<file path="config.mk">
export PLATFORM = ihp-sg13g2
export DESIGN_NAME = fifo_wr_burst_driver
export DESIGN_NICKNAME = d
export VERILOG_FILES = /design/src/rtl/fifo_wr_burst_driver.sv
export SDC_FILE = /design/constraint.sdc
export NUM_CORES = 1
export LEC_CHECK = 0
export BUFFER_PORTS_ARGS = -buffer_cell sg13g2_buf_2
export CORE_MARGIN = 17
export CORE_UTILIZATION = 59
export CTS_CLUSTER_DIAMETER = 150
export CTS_CLUSTER_SIZE = 6
export DETAILED_ROUTE_END_ITERATION = 8
export GPL_TIMING_DRIVEN = 0
export PLACE_DENSITY = 0.87
export SYNTH_ARGS = -nofsm -noshare
export SYNTH_HDL_FRONTEND = slang
export SYNTH_SLANG_ARGS = --single-unit
export TNS_END_PERCENT = 50
</file>
<file path="constraint.sdc">
create_clock -name wclk -period 5.1 [get_ports wclk]
set_input_delay 1.02 -clock wclk [delete_from_list [all_inputs] [get_ports wclk]]
set_output_delay 1.02 -clock wclk [all_outputs]
set_load 0.01 [all_outputs]
</file>
<file path="src/rtl/fifo_wr_burst_driver.sv">
// rtl/fifo_wr_burst_driver.sv - wclk-domain burst write driver for the async FIFO write port
`timescale 1ns/1ps

module fifo_wr_burst_driver #(
  parameter int DEPTH   = 16,
  parameter int WIDTH   = 8,
  parameter int BURST   = 4,
  parameter int AFULL   = 12,
  parameter int TIMEOUT = 8,
  localparam int AW     = $clog2(DEPTH)
) (
  input  logic             wclk,
  input  logic             wrst,
  input  logic             s_valid,
  input  logic [WIDTH-1:0] s_data,
  input  logic             s_last,
  output logic             s_ready,
  input  logic [AW:0]      wrptr,
  input  logic [AW:0]      q2_rptr,
  input  logic             wr_full,
  output logic             wren,
  output logic [WIDTH-1:0] wdata,
  output logic [AW:0]      wr_level,
  output logic             wr_afull,
  output logic             burst_active
);

  localparam logic [AW:0] DEPTH_L   = (AW+1)'(DEPTH);
  localparam logic [AW:0] BURST_L   = (AW+1)'(BURST);
  localparam logic [AW:0] AFULL_L   = (AW+1)'(AFULL);
  localparam logic [AW:0] ONE_L     = (AW+1)'(1);
  localparam logic [7:0]  TIMEOUT_L = 8'(TIMEOUT);

  typedef enum logic {ST_IDLE, ST_BURST} state_t;

  state_t           state_q, state_d;
  logic [AW:0]      count_q, count_d;
  logic [7:0]       tcnt_q, tcnt_d;
  logic             hold_valid, hold_last;
  logic [WIDTH-1:0] hold_data;
  logic [AW:0]      wbin, rbin, space;
  logic             load;

  function automatic logic [AW:0] gray2bin(input logic [AW:0] g);
    logic [AW:0] b;
    b[AW] = g[AW];
    for (int i = AW - 1; i >= 0; i--) b[i] = b[i+1] ^ g[i];
    return b;
  endfunction

  // rptr arrives through a synchronizer, so space is a safe underestimate
  assign wbin     = gray2bin(wrptr);
  assign rbin     = gray2bin(q2_rptr);
  assign wr_level = wbin - rbin;
  assign space    = DEPTH_L - wr_level;
  assign wr_afull = (wr_level >= AFULL_L);

  assign wren         = (state_q == ST_BURST) && hold_valid && !wr_full;
  assign wdata        = hold_data;
  assign s_ready      = !hold_valid || wren;
  assign load         = s_valid && s_ready;
  assign burst_active = (state_q == ST_BURST);

  always_ff @(posedge wclk or posedge wrst) begin
    if (wrst) begin
      hold_valid <= 1'b0;
      hold_last  <= 1'b0;
      hold_data  <= '0;
    end else if (load) begin
      hold_valid <= 1'b1;
      hold_last  <= s_last;
      hold_data  <= s_data;
    end else if (wren) begin
      hold_valid <= 1'b0;
      hold_last  <= 1'b0;
    end
  end

  always_ff @(posedge wclk or posedge wrst) begin
    if (wrst) begin
      state_q <= ST_IDLE;
      count_q <= '0;
      tcnt_q  <= '0;
    end else begin
      state_q <= state_d;
      count_q <= count_d;
      tcnt_q  <= tcnt_d;
    end
  end

  always_comb begin
    state_d = state_q;
    count_d = count_q;
    tcnt_d  = tcnt_q;
    unique case (state_q)
      ST_IDLE: begin
        if (hold_valid && space >= BURST_L) begin
          state_d = ST_BURST;
          count_d = BURST_L;
          tcnt_d  = '0;
        end else if (hold_valid && (hold_last || tcnt_q == TIMEOUT_L) && space >= ONE_L) begin
          // partial burst sized to what is guaranteed to fit
          state_d = ST_BURST;
          count_d = (space < BURST_L) ? space : BURST_L;
          tcnt_d  = '0;
        end else if (hold_valid && tcnt_q != TIMEOUT_L) begin
          tcnt_d = tcnt_q + 8'd1;
        end
      end
      ST_BURST: begin
        if (wren) begin
          count_d = count_q - ONE_L;
          if (count_q == ONE_L || hold_last) state_d = ST_IDLE;
        end
      end
      default: state_d = ST_IDLE;
    endcase
  end

endmodule

</file>
* Word-level counts from Yosys, hierarchy flattened *
Index checks and enable logic that the tools add are counted.

operators by class
  add/sub/neg operators = 4
  order comparisons = 4
  equal/unequal tests = 5
  muxes and demuxes = 16
  bitwise operators = 9
  reduce and logical (&&, ||, !) cells = 16

operators by type and width
  cell                                                                                 number
  8-bit two-way mux                                                                    3
  5-bit two-way mux                                                                    4
  5-bit case mux with 2 select lines                                                   1
  8-bit by 1-bit adder with 8-bit output, second input constant                        1
  8-bit by 4-bit equality test with 1-bit output, second input constant                1
  8-bit by 4-bit != test with 1-bit output, second input constant                      1
  1-bit bitwise XOR                                                                    8
  1-bit logical AND                                                                    7
  1-bit two-way mux                                                                    7
  5-bit by 1-bit equality test with 1-bit output, second input constant                1
  5-bit by 1-bit greater-or-equal comparator with 1-bit output, second input constant  1
  5-bit by 3-bit greater-or-equal comparator with 1-bit output, second input constant  1
  5-bit by 4-bit greater-or-equal comparator with 1-bit output, second input constant  1
  5-bit by 3-bit < comparator with 1-bit output, second input constant                 1
  5-bit by 1-bit subtractor with 5-bit output, second input constant                   1
  5-bit subtractor                                                                     1
  5-bit subtractor, first input constant                                               1
  2-bit AND reduction                                                                  2
  1-bit logical OR                                                                     3
  3-bit != test, second input constant                                                 1
  3-bit nonzero test                                                                   1
  1-bit zero test                                                                      2
  2-bit != test, second input constant                                                 1
  1-bit case mux with 2 select lines                                                   1
  2 further kinds                                                                      2

word-level totals
  flip-flop bits (word level) = 24
  input bits = 23
  output and inout bits = 17
  word-level logic and storage cells = 60

* Depth between registers and ports, before layout *
Gate-level depths: netlist (run 1).

  depth after elaboration = 11
  gate-level depth with buffers = 11
  depth with buffers taken out = 9

* Least setup slack after synthesis (run 1) *
No wires, ideal clock.

  path kind = input-to-output
  start point = in q2_rptr[3]
  end point = out wr_afull
  arrival = 2.308 ns
  required time = 4.080 ns
  setup slack = 1.772 ns
  stages on the path = 10
  buffers on the path = 1
  cells stage by stage = buf_8 > xnor2_1 > xnor2_1 > o21ai_1 > a22oi_1 > mux2_1 > mux2_1 > nor2_1 > a21oi_1 > a21o_1

between the ends
  word-level cells in the longest chain between the ends = 6

RTL lines
  element                                                           line  text
  start: declaration                                                19    input logic [AW:0] q2_rptr,
  1-bit bitwise XOR (*)                                             47    for (int i = AW - 1; i >= 0; i--) b[i] = b[i+1] ^ g[i];
  1-bit bitwise XOR (3 in a row)                                    47
  5-bit subtractor (*)                                              54    assign wr_level = wbin - rbin;
  named net wr_level[4]                                             23    output logic [AW:0] wr_level,
  5-bit by 4-bit greater-or-equal comparator with 1-bit output (*)  56    assign wr_afull = (wr_level >= AFULL_L);
  end: declaration                                                  24    output logic wr_afull,

Mark *: on every way through the listed nets, which the timed path passes. The rest lies on a longest branch.

* Worst setup path in the final report (run 1) *
  start point = in q2_rptr[4]
  end point = out wr_afull

between the ends
  word-level cells in the longest chain between the ends = 6

RTL lines
  element                                                           line
  1-bit bitwise XOR (4 in a row)                                    47
  5-bit subtractor (*)                                              54
  5-bit by 4-bit greater-or-equal comparator with 1-bit output (*)  56

Mark *: on every way between the ends. The rest lies on a longest branch, timed or not.

==> summary.md, run 1 <==
| Metric | Value |
|---|---|
| Sequential area share after synthesis | 0.407 |
| Filler Cell Count | between 200 and 250 |
| Dpl hpwl | 4.16 mm |
| YS warnings | 1 |
| Largest fanout on the critical path | 6 |
| Top cell family by delay on the critical path | compound AO/OA/AOI/OAI gates |
| Post-Syn Instances | 192 |
| CP max-delay cell | xnor2_1 |
| Type of the most critical hold path | reg -> reg |
| Crit share post-route | 0.708 |
| Initial Util | 0.610 |
| Outcome | completed |
| Post-CTS resize count | 0 |
| Slew @ Worst Pin | 0.300 ns |
| Hold Path End | wdata[6] |
| Synthesized flop and latch total | 24 |
| GRT Util Overall | 0.0712 |
| Area after DPL | 0.00327 mm^2 |
| Root Buffer | buf_4 |
| Pwr Density | 186 mW/mm^2 |
| CP required | approximately 4.1 ns |
| Hold Crit Depth | 1 |
| DRC errors left | 0 |
| Final WL | 5.33 mm |
| Core area | between 0.004 and 0.005 mm^2 |
| Nets@finish | 265 |
| Worst R2R Setup Slack | around 3.6 ns |
| Post-DR wirelength/cell | about 22 um |
| Max-fanout violation count | 0 |
| Sink Count | 24 |
| Worst-Skew Late Latency | between 0.15 and 0.2 ns |
| Metal3 routed WL | ~2.2 mm |
| Overall Power | between 600 and 700 uW |
| Post-Layout Cell Count | 240 |
| Starting DRT DRC Count | 70 |
| Area contributors post-synth | dfrbpq_1 41%, mux2_1 9.4%, o21ai_1 7.5% |
| Startpoint Class | input port |
| Worst-case reg-to-reg path depth | 7 |
| FF-to-FF Start | burst_active |
| Routed Antenna Nets | 0 |
| Largest net degree at the start of global routing | 9 |
| Synth top area share | 0.407 |
| Post-synth cell types | 26 |
| Max Slew Vio Count | 0 |
| Via count | approximately 1.4k |
| Clock skew | 0.00430 ns |
| Vias in the first global route | 1461 |
| Post-CTS Hold Buffers | 0 |
| Post-synth top area cell | dfrbpq_1 |
| Synth cell count leaders | 24 x dfrbpq_1, 24 x o21ai_1, 17 x nor2_1, 16 x inv_1, 15 x mux2_1 |
| GRT Residual Overflow | 0 |
| # rows | 18 |
| Dominant synthesized flop cell | dfrbpq_1 |
| Ant diodes | 0 |
| First-pass GRT wire length | around 8.8 mm |
| DP Worst Slack | 1.50 ns |
| Cell total after placement | 235 |
| TritonRoute pass-1 iters | 4 |
| Final worst path period need | between 3 and 4 ns |
| # Taps | 0 |
| Die Y | 104 um |
| Width of the die | 104 um |
| CTS H-tree lvls | 2 |
| CTS tree | built |
| Synth Net Count | ~220 |
| Share of cells above drive strength 1 | 0.183 |
| Worst EP arrival | 2.59 ns |
| I/O Pins | 40 |
| Area grow syn2layout | 15.6% |
| Initial antenna violation count | 0 |
| Max Root-Sink Buffers | 2 |
| CTS buffer count | 5 |
| GPL Wtd Cong | around 0.52 |
| Post CTS Setup Buffer Count | 0 |
| HP Start | wdata[6] |
| Number of max-cap violations | 0 |
| Setup violations, final | 0 |
| Hold WS | roughly 0.32 ns |
| Die area | around 0.011 mm^2 |
| IO Port Bufs | 37 |
| Worst Setup End Kind | output pin |
| Metal2 WL | 3.01 mm |
| Core Util, Final | 0.705 |
| Crit Path Class | in -> out |
| Achievable Freq | 0.277 GHz |
| P_leak | 104 nW |
| Mean post-synth cell area | ~15 um^2 |
| Post-route design area | roughly 0.0033 mm^2 |
| Critical-path cell list | buf_2, xnor2_1, xnor2_1, o21ai_1, a22oi_1, mux2_1, mux2_1, nor2_1, a21oi_1, a21o_1, buf_2 |
| Crit path buf inv count | 2 |
| RSZ-0062 raised after global routing | false |
| Post-Syn Area | roughly 0.0029 mm^2 |
| Final WS setup | about 1.5 ns |
| Total negative setup slack | 0 ns |
| Peak supply drop | 0.00102 V |
| Metal4 routed wirelength | 82 um |
| Drt via density | roughly 6 |
| Final Hold Viols | 0 |
| CTS clk-pin slew, worst paths | 0.04 ns |
| Crit-path max cell delay | around 0.3 ns |
| Reg-to-Reg End | wdata[2] |
| Slew margin rel. | 0.880 |
[metal layers]
layer / part of all wire / vias up / global-route usage
Metal1: - / 777 / -
Metal2: 0.57 / 639 / 0.185
Metal3: 0.42 / 22 / 0.110
Metal4: 0.015 / 0 / 0
Metal5: 0 / - / 0
[sequential cells by signal, summed over array words and instances (netlist names)]
name          count
burst_active      1
count_q           5
hold_last         1
hold_valid        1
tcnt_q            8
wdata             8
[logic make-up after synthesis]
group | Yosys count | share of synthesized area
compound gates | 42 | 0.143
xor+xnor | 18 | 0.0905
buf+inv | 20 | 0.0484
flops | 24 | 0.407
mux | 15 | 0.0942
simple gates | 73 | 0.217
[layout make-up]
| cell class | count | area, um^2 | area share |
|---|---|---|---|
| Sequential cell | 24 | 1180 | 0.352 |
| Inverter | 16 | 87.1 | 0.0261 |
| Clock buffer | 5 | 72.6 | 0.0217 |
| Timing Repair Buffer | 43 | 379 | 0.114 |
| Buffer | 4 | 52.6 | 0.0158 |
| Multi-Input combinational cell | 148 | 1570 | 0.471 |
[worst max path at each step]
stage               cells after the start  startpoint  slack [ns]  endpoint
finish                                 11  q2_rptr[4]        1.49  wr_afull
global route                           11  q2_rptr[4]        1.33  wr_afull
CTS                                    11  q2_rptr[4]        1.49  wr_afull
detailed placement                     11  q2_rptr[4]        1.50  wr_afull
global placement                       11  q2_rptr[4]        1.54  wr_afull
floorplan                              10  q2_rptr[3]        1.77  wr_afull
[cells in the final DEF (no fill, tap or decap), types with 5 or more instances in the layout]
| cell type | instances |
|---|---|
| a21oi_1 | 8 |
| a22oi_1 | 5 |
| buf_1 | 8 |
| buf_2 | 37 |
| buf_4 | 6 |
| dfrbpq_1 | 24 |
| inv_1 | 16 |
| mux2_1 | 15 |
| nand2_1 | 14 |
| nand2b_1 | 9 |
| nand3_1 | 9 |
| nor2_1 | 17 |
| nor2b_1 | 6 |
| nor3_1 | 7 |
| o21ai_1 | 24 |
| xnor2_1 | 12 |
| xor2_1 | 6 |
[power by group]
group,switching (mW),internal [mW]
sequential,0.0214,0.322
clock,0.0384,0.0361
combinational,0.110,0.0931
total,0.170,0.451
Note: power is estimated with default switching activity, not from simulation.
==> run 2: changes to the inputs <==
--- a/config.mk
+++ b/config.mk
@@ -5,14 +5,15 @@
 export SDC_FILE = /design/constraint.sdc
 export NUM_CORES = 1
 export LEC_CHECK = 0
+export ABC_AREA = 1
 export BUFFER_PORTS_ARGS = -buffer_cell sg13g2_buf_2
 export CORE_MARGIN = 17
-export CORE_UTILIZATION = 59
+export CORE_UTILIZATION = 50
 export CTS_CLUSTER_DIAMETER = 150
 export CTS_CLUSTER_SIZE = 6
 export DETAILED_ROUTE_END_ITERATION = 8
 export GPL_TIMING_DRIVEN = 0
-export PLACE_DENSITY = 0.87
+export PLACE_DENSITY = 0.78
 export SYNTH_ARGS = -nofsm -noshare
 export SYNTH_HDL_FRONTEND = slang
 export SYNTH_SLANG_ARGS = --single-unit
==> constraint.sdc (replaced) <==
create_clock -name wclk -period 3 [get_ports wclk]
set_input_delay 0.6 -clock wclk [delete_from_list [all_inputs] [get_ports wclk]]
set_output_delay 0.6 -clock wclk [all_outputs]
set_load 0.01 [all_outputs]
==> summary.md, run 2 <==
| Metric | Value |
|---|---|
| Post-Syn Instances | 213 (was 192) |
| Peak supply drop | 0.00300 V (was 0.00102 V) |
| Vias in the first global route | 1405 (was 1461) |
| Post-DR wirelength/cell | 19.2 um (was 22.2 um) |
| Sequential area share after synthesis | 0.407 (about the same) |
| Commonest non-fill, non-tap cell in the layout | nand2_1 (was buf_2) |
| Xor-xnor portion of the synthesized cell area | 0.0402 (was 0.0905) |
| Sink Count | 24 (unchanged) |
| Post-Syn Area | 0.00289 mm^2 (unchanged) |
| Pwr Density | 332 mW/mm^2 (was 186 mW/mm^2) |
| Share of cells above drive strength 1 | 0.285 (was 0.183) |
| GRT Residual Overflow | 0 (unchanged) |
| Nets@finish | 288 (was 265) |
| Synthesized flop and latch total | 24 (unchanged) |
| Dominant synthesized flop cell | dfrbpq_1 (unchanged) |
| Post-Layout Cell Count | 263 (was 240) |
| Main combinational cell family by area after synthesis | simple AND/OR/NAND/NOR gates (unchanged) |
| Post-synth cell types | 23 (was 26) |
| GPL Wtd Cong | 0.463 (was 0.519) |
| Routed Antenna Nets | 0 (unchanged) |
| Ant diodes | 0 (unchanged) |
| Post-CTS Hold Buffers | 0 (unchanged) |
| Final worst path period need | approximately 2.4 ns |
| Most frequent cells in the layout | 46 x nand2_1, 39 x buf_2, 27 x inv_1, 27 x nand3_1, 24 x dfrbpq_1 (was 37 x buf_2, 24 x o21ai_1, 24 x dfrbpq_1) |
| Synth cell count leaders | 46 x nand2_1, 27 x inv_1, 27 x nand3_1, 24 x dfrbpq_1, 22 x nand2_2 (was 24 x dfrbpq_1, 24 x o21ai_1, 17 x nor2_1, 16 x inv_1, 15 x mux2_1) |
| Achievable Freq | ~0.41 GHz |
| CP required | 2.40 ns (was 4.08 ns) |
| IO Port Bufs | 39 (was 37) |
| Slew margin rel. | 0.879 (was 0.880) |
| GRT Util Overall | 0.0604 (was 0.0712) |
| Starting DRT DRC Count | 98 (was 70) |
| Largest fanout on the critical path | 5 (was 6) |
| Crit-path max cell delay | 0.15 ns (was 0.30 ns) |
| Initial Util | 0.534 (was 0.610) |
| Cell total after placement | 258 (was 235) |
| YS warnings | 1 (unchanged) |
| Worst Setup End Kind | output pin (unchanged) |
| CTS buffer count | 5 (unchanged) |
| TritonRoute pass-1 iters | 4 (unchanged) |
| Worst path most repeated cell | nand2_2 |
| Mean post-synth cell area | 13.6 um^2 (was 15.0 um^2) |
| Max Root-Sink Buffers | 2 (unchanged) |
| Synth top area share | 0.407 (about the same) |
| Compound-gate portion of the synthesized area | 0.0503 (was 0.143) |
| Type of the most critical hold path | reg -> reg (unchanged) |
| Crit Path Class | in -> out (unchanged) |
| Area contributors post-synth | dfrbpq_1 41%, nand2_1 12%, nand3_1 8.5% (was dfrbpq_1 41%, mux2_1 9.4%, o21ai_1 7.5%) |
| Setup violations, final | 0 (unchanged) |
| I/O Pins | 40 (unchanged) |
| Count leader, synth | nand2_1 |
| CTS tree | built (unchanged) |
| Die area | 0.0121 mm^2 (was 0.0108 mm^2) |
| RSZ-0062 raised after global routing | false (unchanged) |
| Crit share post-route | 0.817 |
| Core area | 0.00541 mm^2 (was 0.00474 mm^2) |
| P_leak | 146 nW (was 104 nW) |
| Worst EP arrival | 1.85 ns (was 2.59 ns) |
| Post-synth top area cell | dfrbpq_1 (unchanged) |
| Largest net degree at the start of global routing | 9 (unchanged) |
| CP max-delay cell | xnor2_1 (unchanged) |
| Drt via density | 5.26 (was 5.99) |
| Startpoint Class | input port (unchanged) |
| Area after DPL | 0.00329 mm^2 (was 0.00327 mm^2) |
| Synth Net Count | 236 (was 215) |
| CTS clk-pin slew, worst paths | 0.05 ns (was 0.04 ns) |
| Die Y | 110 um (was 104 um) |
| Outcome | completed (unchanged) |
| Dpl hpwl | 4.26 mm (was 4.16 mm) |
| Root Buffer | buf_4 (unchanged) |
| Via count | 1383 (was 1438) |
| Clock skew | 0.00582 ns (was 0.00430 ns) |
| Total negative setup slack | 0 ns (unchanged) |
| Simple-Gate Fraction of Synth Area | 0.383 (was 0.217) |
| Max-fanout violation count | 0 (unchanged) |
| Mux cell area share after synthesis | 0.0503 (was 0.0942) |
| Post-route design area | 0.00336 mm^2 (was 0.00334 mm^2) |
| DRC errors left | 0 (unchanged) |
| Worst-Skew Late Latency | 0.20 ns (was 0.19 ns) |
| CTS H-tree lvls | 2 (unchanged) |
| Final WL | 5.06 mm (was 5.33 mm) |
| # rows | 19 (was 18) |
| Area grow syn2layout | 16.3% (was 15.6%) |
| Final Hold Viols | 0 (unchanged) |
| Critical-path cell list | buf_2, inv_2, nand2_2, nand3_1, nand2_2, nand2_2, nand2_2, xnor2_1, nand2_2, nand2_2, nand2_2, nand2_1, nand2_2, nand2_1, nand2_1, nand2_2, nand2_1, buf_2 (was buf_2, xnor2_1, xnor2_1, o21ai_1, a22oi_1, mux2_1, mux2_1, nor2_1, a21oi_1, a21o_1, buf_2) |
| Number of max-cap violations | 0 (unchanged) |
| Initial antenna violation count | 0 (unchanged) |
| Width of the die | 110 um (was 104 um) |
| # Taps | 0 (unchanged) |
| Post CTS Setup Buffer Count | 0 (unchanged) |
| Slew @ Worst Pin | 0.303 ns (was 0.300 ns) |
| Max Slew Vio Count | 0 (unchanged) |
| First-pass GRT wire length | 8.20 mm (was 8.76 mm) |
| Post-CTS resize count | 0 (unchanged) |
| Overall Power | 1.12 mW (was 621 uW) |
run 2: cell types whose count changed after synthesis, sizes merged, moves of 7 or more:
cell   before  now
nand3       9   27
o21ai      24    6
mux2       15    8
nand2      14   68
xnor2      12    4
inv        16   29
run 2: final timing paths:
| check | startpoint | end | slack [ns] | cells past startpoint |
|---|---|---|---|---|
| max in group asynchronous | wrst | hold_valid | 1.92 | 4 |
| worst min register to register | tcnt_q[2] | tcnt_q[2] | 0.29 | 2 |
| worst max-delay path | q2_rptr[4] | wr_afull | 0.55 | 18 |
| worst max register to register | tcnt_q[5] | count_q[3] | 1.59 | 9 |
| min in group asynchronous | wrst | wdata[7] | 0.78 | 3 |
| worst min-delay path | tcnt_q[2] | tcnt_q[2] | 0.29 | 2 |
run 2: final cells by class:
| class | instances | area [um^2] |
|---|---|---|
| repair buffers | 45 | 397 |
| plain buffers | 2 | 38.1 |
| flip-flops and latches | 24 | 1180 |
| inverters | 29 | 161 |
| fillers | 294 | 2050 |
| multi-input cells | 158 | 1510 |
| clock buffers | 5 | 72.6 |
run 2: critical path: cells and delay by family:
| kind | cells | cell delay (ns) |
|---|---|---|
| AND/OR/NAND/NOR | 14 | 0.90 |
| XOR/XNOR | 1 | 0.15 |
| buffers and inverters | 3 | 0.20 |
run 2: cell families (layout without fill, tap and decap cells):
kind of cell    count (synthesis)  after routing
simple gates                  126            126
buf+inv                        31             81
flops                          24             24
mux                             8              8
compound gates                 16             16
xor+xnor                        8              8
run 2: through the flow:
step,hold WS [ns],utilization,setup slack (ns)
floorplan,0.262,-,0.819
global placement,0.279,0.599,0.590
detailed placement,0.276,0.607,0.489
CTS,0.289,0.621,0.535
global route,0.315,0.621,0.389
finish,0.292,0.621,0.550
run 2: report_power, final:
group / internal, mW / switching, mW
Sequential: 0.554 / 0.0395
Clock: 0.0615 / 0.0693
Combinational: 0.174 / 0.217
Total: 0.790 / 0.326
run 2: metal layers:
metal   GRT usage  wire [um]
Metal5          0          0
Metal4          0         68
Metal3     0.0834       1790
Metal2      0.170       3200
